$ cat src/rtl/pc_fetch_unit_pkg.sv
// Shared fetch-stage definitions: FSM state codes, PC increment and the buffered fetch entry.
package pc_fetch_unit_pkg;

  localparam int unsigned XLEN = 32;
  localparam logic [XLEN-1:0] PC_INC = XLEN'(4);

  typedef enum logic [1:0] {
    FETCH_IDLE = 2'd0,
    FETCH_REQ  = 2'd1,
    FETCH_DROP = 2'd2
  } fetch_state_e;

  typedef struct packed {
    logic [XLEN-1:0] instr;
    logic [XLEN-1:0] pc;
  } fetch_entry_t;

  // Control-flow targets must be word aligned.
  function automatic logic is_misaligned(input logic [XLEN-1:0] addr);
    return addr[1:0] != 2'b00;
  endfunction

endpackage

$ cat src/rtl/pc_fetch_unit_fetch_buffer.sv
// Single-entry instruction/PC holding register between fetch and decode.
module pc_fetch_unit_fetch_buffer
  import pc_fetch_unit_pkg::*;
(
  input  logic         clk,
  input  logic         rst,
  input  logic         load,
  input  logic         consume,
  input  logic         flush,
  input  fetch_entry_t load_entry,
  output logic         valid,
  output fetch_entry_t entry
);

  // Flush beats load beats consume; a load in the consume cycle keeps the entry valid.
  always_ff @(posedge clk) begin
    if (rst) begin
      valid <= 1'b0;
      entry <= '0;
    end else if (flush) begin
      valid <= 1'b0;
    end else if (load) begin
      valid <= 1'b1;
      entry <= load_entry;
    end else if (consume) begin
      valid <= 1'b0;
    end
  end

endmodule

$ cat src/rtl/pc_fetch_unit.sv
// Program counter, control-flow redirect and instruction-memory request sequencing.
module pc_fetch_unit
  import pc_fetch_unit_pkg::*;
#(
  parameter logic [31:0] RESET_PC = 32'h0000_0000,
  parameter logic [31:0] TRAP_VEC = 32'h0000_0004
) (
  input  logic        clk,
  input  logic        rst,
  input  logic        ex_valid,
  input  logic        ex_is_branch,
  input  logic        ex_is_jal,
  input  logic        ex_is_jalr,
  input  logic [31:0] ex_pc,
  input  logic [31:0] ex_imm,
  input  logic        compare_val,
  input  logic [31:0] alu_out,
  output logic        imem_req,
  output logic [31:0] imem_addr,
  input  logic        imem_ack,
  input  logic [31:0] imem_rdata,
  output logic        if_valid,
  output logic [31:0] if_instr,
  output logic [31:0] if_pc,
  input  logic        if_ready,
  output logic        redirect,
  output logic        misalign_exc
);

  fetch_state_e    state_q, state_d;
  logic [XLEN-1:0] pc_q, pc_d;
  logic [XLEN-1:0] drop_addr_q, drop_addr_d;
  logic            req_pending_q, req_pending_d;
  logic            take, target_bad, buf_free, ack_fire, buf_load;
  logic [XLEN-1:0] target;
  fetch_entry_t    load_entry, buf_entry;

  always_ff @(posedge clk) begin
    if (rst) state_q <= FETCH_IDLE;
    else     state_q <= state_d;
  end

  // Next state, next PC and the memory-port handshake.
  always_comb begin
    state_d       = state_q;
    pc_d          = pc_q;
    drop_addr_d   = drop_addr_q;
    req_pending_d = req_pending_q;

    take       = ex_valid & (ex_is_jal | ex_is_jalr | (ex_is_branch & compare_val));
    target     = ex_is_jalr ? (alu_out & ~XLEN'(1)) : XLEN'(ex_pc + ex_imm);
    target_bad = is_misaligned(target);
    buf_free   = ~if_valid | if_ready;

    // In DROP the stale request stays up on its original address until acked.
    imem_req  = (state_q == FETCH_DROP) |
                ((state_q == FETCH_REQ) & (req_pending_q | buf_free));
    imem_addr = (state_q == FETCH_DROP) ? drop_addr_q : pc_q;
    ack_fire  = imem_req & imem_ack;
    buf_load  = (state_q == FETCH_REQ) & ack_fire & ~take;

    if (ack_fire)      req_pending_d = 1'b0;
    else if (imem_req) req_pending_d = 1'b1;

    unique case (state_q)
      FETCH_IDLE: state_d = FETCH_REQ;
      FETCH_REQ: begin
        if (take && imem_req && !imem_ack) begin
          state_d     = FETCH_DROP;
          drop_addr_d = pc_q;
        end
      end
      FETCH_DROP: if (imem_ack) state_d = FETCH_REQ;
      default:    state_d = FETCH_IDLE;
    endcase

    if (take)          pc_d = target_bad ? TRAP_VEC : target;
    else if (buf_load) pc_d = pc_q + PC_INC;
  end

  always_ff @(posedge clk) begin
    if (rst) begin
      pc_q          <= RESET_PC;
      drop_addr_q   <= '0;
      req_pending_q <= 1'b0;
      redirect      <= 1'b0;
      misalign_exc  <= 1'b0;
    end else begin
      pc_q          <= pc_d;
      drop_addr_q   <= drop_addr_d;
      req_pending_q <= req_pending_d;
      redirect      <= take;
      misalign_exc  <= take & target_bad;
    end
  end

  assign load_entry = '{instr: imem_rdata, pc: pc_q};

  pc_fetch_unit_fetch_buffer u_fetch_buffer (
    .clk        (clk),
    .rst        (rst),
    .load       (buf_load),
    .consume    (if_valid & if_ready),
    .flush      (take),
    .load_entry (load_entry),
    .valid      (if_valid),
    .entry      (buf_entry)
  );

  assign if_instr = buf_entry.instr;
  assign if_pc    = buf_entry.pc;

endmodule

$ cat config.mk
export PLATFORM = asap7
export DESIGN_NAME = pc_fetch_unit
export DESIGN_NICKNAME = d
export VERILOG_FILES = /design/src/rtl/pc_fetch_unit_pkg.sv /design/src/rtl/pc_fetch_unit_fetch_buffer.sv /design/src/rtl/pc_fetch_unit.sv
export SDC_FILE = /design/constraint.sdc
export NUM_CORES = 1
export LEC_CHECK = 0
export BUFFER_PORTS_ARGS = -buffer_cell BUFx2_ASAP7_75t_R
export CORE_MARGIN = 2
export CORE_UTILIZATION = 35
export CORNER = BC
export CTS_CLUSTER_DIAMETER = 50
export DETAILED_ROUTE_END_ITERATION = 8
export GPL_TIMING_DRIVEN = 0
export SLEW_MARGIN = 20
export SYNTH_ARGS = -nofsm -noshare
export SYNTH_HDL_FRONTEND = slang
export SYNTH_SLANG_ARGS = --single-unit
$ cat constraint.sdc
# times in ps, capacitances in fF
create_clock -name clk -period 610 [get_ports clk]
set_input_delay 0 -clock clk [delete_from_list [all_inputs] [get_ports clk]]
set_output_delay 0 -clock clk [all_outputs]
set_load 5 [all_outputs]
==> reports/results.ini, run 1 <==
[worst_hold_path]
holdCritPathClass = in -> reg
hold_start = alu_out[31]

[floorplan]
io_pins = 237
die_area_um2 = 538
fp.dieW_um = 23.2
start_util_pct = 35.7
die_h_um = 23.2
fp-row-count = 70
coreArea_um2 = 361

[global_routing]
grtUsagem4_pct = 3.62
grt_use_m3_pct = 16.8
use_m2_pct = 20.1
grt_pass1_wl_um = 5950
grtUsageTotal_pct = 8.73
grt_pass1_vias = 10600
grt_overflow = 0
grt_max_degree = 17
grt-busiest-layer = M2

[final_layout]
instances_no_fill = 1631
nets = 1617
n_antenna_cell = 0
fillers = 1893
drive_above_1_share_pct = 59.8
area_growth_pct = 30.0

[pwr]
cellPowerDensity_nw_per_um2 = 6270
ir_drop_uv = 2020
leakage_nw = 116

[job]
drv_cap = 0

[logic_synthesis]
synthCells = 1059
synth.avg_cell_area_um2 = 0.122
synth_warnings = 1
yosysSeqAreaShare_pct = 29.0
synth_seq_cells = 128
synth.distinct_cells = 37
syn_area_um2 = 129

[sta]
hold_violations = 0
setup-tns-final_ps = 0
tightest_slew_ps = 47.9
finalMaxSlewViolations = 0
finalSetupViolCount = 0
finClkSkew_ps = 3.73
period_share_pct = 56.7
slew_headroom_pct = 85.0
rsz0062_at_grt = no
fin_crit_ps = 346
max_freq_mhz = 2890

[routing]
dr.pass1.iters = 4
drtIter0Drc = 233
vias = 11600
avgRoutedWirePerCell_um = 2.45
viasPerCell = 7.13
wirelength_um = 4000
drc = 0
final_antenna_net_count = 0

[clock_tree]
cts_resized = 0
clk_pin_slew_ps = 12
cts_tree = done
clk_path_buf_depth = 2
postCtsSetupBuffers = 0
root_buffer = BUFx4
h-tree-depth = 4
clk_latency_ps = 62
numCtsBuffers = 17
clock-sinks = 128

[critical_path]
worstPathArrival_ps = 400
endpoint_kind = register
critical_path.max_fanout = 6
path_cells = OR4x2, OR5x1, OR4x1, OR3x1, OR3x2, OA21x2, OR4x1, AOI21x1, BUFx2, BUFx2
path_class = reg -> reg
cp.required_ps = 664
slowest_delay_ps = 50
critPathSlowestCell = DFFHQNx1
start_kind = register
critPathLaunch = pc_q[3]$_SDFFE_PP0P_
reg2reg_from = pc_q[3]$_SDFFE_PP0P_

[placement]
placed_cells = 1428
numPortBuffers = 226
place_congestion = 0.584
place_hpwl_um = 3210

[run_status]
status = finished clean

cells by family after synthesis:
family	count (synthesis)	synth area share, %
xor+xnor	63	7.85
compound gates	351	30.9
flops	128	29.0
fa+ha+maj	27	2.75
buf+inv	180	7.78
simple gates	309	21.7
other cells	1	0.0339
state kept, by name (all words and copies together), names as in the netlist:
name and count:
state_q 2, req_pending_q 1, pc_q 30, u_fetch_buffer.entry 62, redirect 1, misalign_exc 1, u_fetch_buffer.valid 1, drop_addr_q 30
layer usage:
| metal | up-vias | routed length [µm] |
|---|---|---|
| M1 | 4586 | - |
| M2 | 6235 | 1630 |
| M3 | 691 | 1790 |
| M4 | 120 | 456 |
| M5 | 0 | 126 |
| M6 | 0 | 0 |
| M7 | - | 0 |
cell usage after synthesis, drive strengths merged:
cell type / number / area (µm²)
AOI211: 6 / 1.05
AND5: 4 / 0.467
NOR3: 3 / 0.481
NOR2: 10 / 0.875
AND4: 9 / 0.919
OR3: 60 / 5.28
AO221: 18 / 2.62
AO211: 2 / 0.467
BUF: 74 / 5.39
INV: 106 / 4.64
OR4: 12 / 1.24
MAJ: 27 / 3.54
AO22: 1 / 0.131
TIELO: 1 / 0.0437
NAND3: 2 / 0.321
OR5: 3 / 0.350
AND2: 61 / 5.34
AO32: 9 / 1.05
AO33: 1 / 0.146
AOI21: 7 / 0.816
NAND2: 91 / 7.96
AO21: 81 / 7.09
AO31: 7 / 1.63
XNOR2: 20 / 3.22
OA21: 77 / 7.86
AO222: 1 / 0.175
DFFHQN: 128 / 37.3
OAI21: 12 / 1.40
AOI221: 4 / 0.816
OR2: 24 / 2.10
AND3: 30 / 2.62
OA211: 124 / 14.5
OAI22: 1 / 0.146
XOR2: 43 / 6.90
where the power goes:
part	switching, W	internal [W]	leakage [nW]	total [W]
Combinational	0.000161	0.000168	89.9	0.000330
Sequential	0.0000119	0.000344	20.9	0.000355
Clock	0.000128	0.000238	5.01	0.000366
Total	0.000301	0.000750	116	0.00105
cell type report:
class / instances / area [µm²] / area share (%)
Tap cell: 140 / 4.08 / 2.44
Sequential cell: 128 / 37.3 / 22.3
Clock inverter: 1 / 0.102 / 0.0609
Clock buffer: 29 / 5.29 / 3.16
Inverter: 106 / 4.64 / 2.77
Timing Repair Buffer: 399 / 29.1 / 17.4
Multi-Input combinational cell: 750 / 81.5 / 48.6
Tie cell: 4 / 0.175 / 0.104
Buffer: 74 / 5.39 / 3.22
critical path, delay by kind of cell, from the launching register on:
family / cells / cell delay [ps]
DFF: 1 / 50
buffers and inverters: 2 / 27
AOI/OAI and AO/OA: 2 / 29
and+or+nand+nor: 6 / 228
final timing paths:
kind                              to  slack, ps  depth (start not counted)
max            pc_q[28]$_SDFFE_PP0P_        264                         10
min            pc_q[31]$_SDFFE_PP0P_          2                          5
max reg2reg    pc_q[28]$_SDFFE_PP0P_        264                         10
min reg2reg  state_q[0]$_SDFFE_PP0P_         50                          2
metrics by stage:
stage                     utilization [%]  cell area (µm²)  worst slack (ps)  hold slack [ps]  power [W]
after floorplan                         -              129               298            0.994   0.000595
after global placement               41.4              150               282             22.1   0.000670
after detailed placement             41.4              150               280             22.2   0.000671
after CTS                            46.4              167               267            0.148    0.00105
after global routing                 46.4              168               258           0.0838    0.00108
final                                46.4              168               264             2.29    0.00105
layout by cell type (no fill, tap or decap), drive strengths merged, types with 10 or more instances in the layout:
cell type | Yosys | final
BUF | 74 | 502
DFFHQN | 128 | 128
OA211 | 124 | 124
INV | 106 | 107
NAND2 | 91 | 91
AO21 | 81 | 81
OA21 | 77 | 77
AND2 | 61 | 61
OR3 | 60 | 60
XOR2 | 43 | 43
AND3 | 30 | 30
MAJ | 27 | 27
OR2 | 24 | 24
XNOR2 | 20 | 20
AO221 | 18 | 18
OAI21 | 12 | 12
OR4 | 12 | 12
NOR2 | 10 | 10
what timing repair did:
item | 4_1_cts | 5_1_grt
hold buffers | 172 | 1
endpoints found under the hold margin | 62 | 1
setup endpoints to repair | 0 | 0
Power figures use the tool's default switching activity.
==> run 2, diff against run 1 <==
- clock period: 610 -> 286 ps (I/O delays scaled with it)
==> reports/results.ini, run 2 (synthesis gave the netlist of run 1 again) <==
[critical_path]
endpoint_kind = register
worstPathArrival_ps = 345
cp.required_ps = 344
critPathLaunch = pc_q[3]$_SDFFE_PP0P_
start_kind = register
path_class = reg -> reg
reg2reg_depth = 8
reg2reg_from = pc_q[3]$_SDFFE_PP0P_
reg2reg_slack_ps = -0.8
critical_path.max_fanout = 5
r2r_end = pc_q[31]$_SDFFE_PP0P_

[routing]
vias = 11700
drtIter0Drc = 244
final_antenna_net_count = 0
dr.pass1.iters = 4
avgRoutedWirePerCell_um = 2.41
wirelength_um = 4000
wl_m4_um = 430
drc = 0
wl_m3_um = 1820
wl_m2_um = 1620
viasPerCell = 7.09

[final_layout]
largest_register = u_fetch_buffer.entry
area_growth_pct = 32.3
largestRegisters = u_fetch_buffer.entry x62, drop_addr_q x30, pc_q x30
final_cell_mix = BUFx2, DFFHQNx1, OA211x2
n_antenna_cell = 0
drive_above_1_share_pct = 60.6
final_common_cell = BUFx2
nets = 1640
largest_register_ffs = 62

[sta]
slew_headroom_pct = 84.8
fin_ws_ps = -0.767
fin_crit_ps = 287
finClkSkew_ps = 6.35
rsz0062_at_grt = yes
finalSetupViolCount = 1
finalMaxSlewViolations = 0
tightest_slew_ps = 48.8
max_freq_mhz = 3490
period_share_pct = 100
hold_ws_ps = 2.10
hold_violations = 0

[clock_tree]
cts_tree = done
numCtsBuffers = 17
clock-sinks = 128
h-tree-depth = 4
clk_latency_ps = 65
clk_path_buf_depth = 2
clk_pin_slew_ps = 12
root_buffer = BUFx4

[floorplan]
io_pins = 237
fp.dieW_um = 23.2
die_h_um = 23.2
fp-row-count = 70
die_area_um2 = 538
start_util_pct = 35.7
coreArea_um2 = 361

[pwr]
clkPwrFrac_pct = 38.4
power.switching_w = 0.000676
ir_drop_uv = 4750
leakage_nw = 119
p_sw_share_pct = 28.4
pwr-share-seq_pct = 31.8
intPower_w = 0.00170
cellPowerDensity_nw_per_um2 = 13900
combPwrFrac_pct = 29.8

[run_status]
status = finished with violations
violations = setup timing

[global_routing]
grt_overflow = 0
grtUsageTotal_pct = 8.68
grt_max_degree = 17
grt_pass1_wl_um = 5930
grt_pass1_vias = 10700

[worst_hold_path]
holdPathStages = 5
hold_start = alu_out[19]
holdCritPathClass = in -> reg
holdPathEnd = pc_q[19]$_SDFFE_PP0P_

[job]
drv_cap = 0

[placement]
numPortBuffers = 226
pre_cts_ws_ps = -40.1
place_congestion = 0.562
place_hpwl_um = 3140

==> run 2: layout make-up <==
| cell class | instances | area, µm² |
|---|---|---|
| Fill cell | 1980 | 191 |
| Multi-Input combinational cell | 750 | 81.5 |
| Sequential cell | 128 | 37.3 |
| Timing Repair Buffer | 422 | 30.9 |
| Clock buffer | 26 | 5.92 |
| Buffer | 74 | 5.39 |
| Inverter | 106 | 4.64 |
| Tap cell | 140 | 4.08 |
| Clock inverter | 6 | 0.569 |
| Tie cell | 4 | 0.175 |
==> run 2: how the worst max path moves through the flow <==
| stage | end |
|---|---|
| 6_report | pc_q[31]$_SDFFE_PP0P_ |
| 5_1_grt | pc_q[31]$_SDFFE_PP0P_ |
| 4_1_cts | pc_q[31]$_SDFFE_PP0P_ |
| 3_5_place_dp | pc_q[30]$_SDFFE_PP0P_ |
| 3_3_place_gp | pc_q[30]$_SDFFE_PP0P_ |
| 2_1_floorplan | pc_q[29]$_SDFFE_PP0P_ |
==> run 2: what timing repair did <==
item | CTS | global route
pin swaps | 7 | 10
gates resized for setup | 1 | 0
setup endpoints to repair | 7 | 5
hold buffers | 180 | 4
hold endpoints to repair | 63 | 4
setup buffers | 9 | 3
==> run 2: per-layer routing <==
layer	track usage (%)	vias up	share of wire [%]
M1	-	4635	-
M2	19.8	6305	40
M3	16.8	673	45
M4	3.43	134	11
M5	2.17	2	3.3
M6	0	0	0
M7	0	-	0
==> run 2: power by group through the flow <==
stage / sequential (W) / combinational, W / clock, W
CTS: 0.000756 / 0.000708 / 0.000918
global placement: 0.000777 / 0.000650 / 0
finish: 0.000756 / 0.000707 / 0.000914
floorplan: 0.000774 / 0.000496 / 0
global route: 0.000757 / 0.000737 / 0.000941
detailed placement: 0.000777 / 0.000652 / 0
==> run 2: critical path, stage by stage, from the launching register on <==
cell and delay [ps]:
DFFHQNx1 40, OR4x2 34, OR5x1 39, OR4x1 31
OR3x2 31, OR3x2 33, OR4x1 32, OA211x2 24
OR2x2 16
==> run 2: through the flow <==
| step | util, % | instances | total power, W | cell area [µm²] | setup TNS, ps |
|---|---|---|---|---|---|
| 2_1_floorplan | - | 1062 | 0.00127 | 129 | -91.8 |
| 3_3_place_gp | 41.4 | 1428 | 0.00143 | 150 | -190 |
| 3_5_place_dp | 41.4 | 1428 | 0.00143 | 150 | -194 |
| 4_1_cts | 47.0 | 1649 | 0.00238 | 170 | 0 |
| 5_1_grt | 47.2 | 1656 | 0.00243 | 171 | -12.4 |
| 6_report | 47.2 | 1656 | 0.00238 | 171 | -0.767 |
==> run 3, diff against run 2 <==
- CELL_PAD_IN_SITES_DETAIL_PLACEMENT: default -> 0
- CELL_PAD_IN_SITES_GLOBAL_PLACEMENT: default -> 2
- CORE_UTILIZATION: 35 -> 31
- PLACE_DENSITY_LB_ADDON: default -> 0.1
==> reports/results.ini, run 3 (synthesis gave the netlist of run 1 again) <==
[critical_path]
cp_top_family = simple AND/OR/NAND/NOR gates
worstPathArrival_ps = 358
path_buf_inv = 0
endpoint_kind = register
path_class = reg -> reg
critPathSlowestCell = DFFHQNx1
critical_path.max_fanout = 5
start_kind = register
path_cells = OR4x2, OR5x1, OR4x1, OR3x2, OR3x2, OR4x1, OA211x2, OR2x2
slowest_delay_ps = 47
cp.required_ps = 346

[final_layout]
n_antenna_cell = 0
area_growth_pct = 32.0
drive_above_1_share_pct = 60.6
fillers = 2256
final_cell_mix = BUFx2, DFFHQNx1, OA211x2
largestRegisters = u_fetch_buffer.entry x62, drop_addr_q x30, pc_q x30
largest_register = u_fetch_buffer.entry
final_cell_area_um2 = 170
largest_register_ffs = 62
final_common_cell = BUFx2
nets = 1640

[floorplan]
start_util_pct = 31.8
coreArea_um2 = 406
die_area_um2 = 595
io_pins = 237
die_h_um = 24.4
fp-row-count = 74
fp.dieW_um = 24.4

[routing]
wl_m4_um = 332
viasPerCell = 7.05
dr.pass1.iters = 4
final_antenna_net_count = 0
wl_m2_um = 1810
drc = 0
wl_m3_um = 1970
drtIter0Drc = 222
vias = 11700
avgRoutedWirePerCell_um = 2.58
wirelength_um = 4300

[sta]
period_share_pct = 104
rsz0062_at_grt = yes
fin_ws_ps = -11.5
fin_crit_ps = 298
finClkSkew_ps = 3.68
finalSetupViolCount = 5
slew_headroom_pct = 84.9
max_freq_mhz = 3360
hold_violations = 0
hold_ws_ps = 2.08
tightest_slew_ps = 48.3
finalMaxSlewViolations = 0

[global_routing]
grt_max_degree = 17
grt_overflow = 0
grt_pass1_wl_um = 6250
grtUsageTotal_pct = 8.45
grt_pass1_vias = 10700

[clock_tree]
clock-sinks = 128
clk_pin_slew_ps = 12
clk_path_buf_depth = 2
numCtsBuffers = 17
h-tree-depth = 4
clk_latency_ps = 63
cts_tree = done
root_buffer = BUFx4

[placement]
place_hpwl_um = 3430
numPortBuffers = 226
place_congestion = 0.562
dpl_cell_area_um2 = 150

[run_status]
violations = setup timing
status = finished with violations

[pwr]
cellPowerDensity_nw_per_um2 = 13500
leakage_nw = 119
ir_drop_uv = 5090

[worst_hold_path]
holdCritPathClass = in -> reg

[job]
drv_cap = 0

-- run 3: cell types whose count changed in the layout (fill, tap and decap cells not counted), sizes merged --
cell	previous run	this run
BUF	522	523
INV	112	111
-- run 3: timing repair --
action	4_1_cts	5_1_grt
gates resized for setup	1	0
hold buffers	182	1
endpoints found under the setup margin	9	9
setup buffers	6	7
pin swaps	10	8
hold endpoints to repair	66	1
-- run 3: routing by layer --
layer  share of wire, %  track usage (%)  vias to the layer above
M1                    -                -                     4634
M2                   42             19.6                     6393
M3                   46             16.4                      557
M4                  7.7             2.71                      139
M5                  4.5             2.49                        0
M6                    0                0                        0
M7                    0                0                        -
-- run 3: worst min-delay path, stage by stage --
cell     delay [ps]
BUFx2            15
XNOR2x2          20
NOR3x1            8
OA21x2           16
OA21x2           16
-- run 3: power breakdown --
group	internal, W	total [W]	switching [W]
Clock	0.000539	0.000834	0.000294
Combinational	0.000362	0.000710	0.000347
Sequential	0.000732	0.000757	0.0000247
Total	0.00163	0.00230	0.000666
-- run 3: area by class of cell --
class                      count  area (µm²)  area share [%]
tap                          148        4.32            2.54
clock buffer                  27        5.42            3.19
tie                            4       0.175           0.103
multi-input combinational    750        81.5            47.9
inverter                     106        4.64            2.73
buffer                        74        5.39            3.17
sequential                   128        37.3            21.9
timing repair buffer         422        31.0            18.2
clock inverter                 5       0.394           0.231
-- run 3: through the flow --
step	TNS [ps]	setup slack, ps	util (%)	total power (W)	instances
global placement	-208	-41.0	36.9	0.00144	1436
CTS	-39.7	-11.6	41.8	0.00231	1656
floorplan	-91.8	-21.4	-	0.00127	1062
global route	-77.3	-15.4	41.9	0.00236	1664
finish	-51.1	-11.5	41.9	0.00230	1664
detailed placement	-211	-41.6	36.9	0.00144	1436
-- run 3: worst paths after layout --
check	startpoint	to	slack, ps	cells past startpoint
worst min-delay path	ex_pc[23]	pc_q[23]$_SDFFE_PP0P_	2	5
worst min register to register	state_q[1]$_SDFFE_PP0P_	state_q[0]$_SDFFE_PP0P_	48	2
worst max register to register	pc_q[3]$_SDFFE_PP0P_	pc_q[31]$_SDFFE_PP0P_	-12	8
worst max-delay path	pc_q[3]$_SDFFE_PP0P_	pc_q[31]$_SDFFE_PP0P_	-12	8
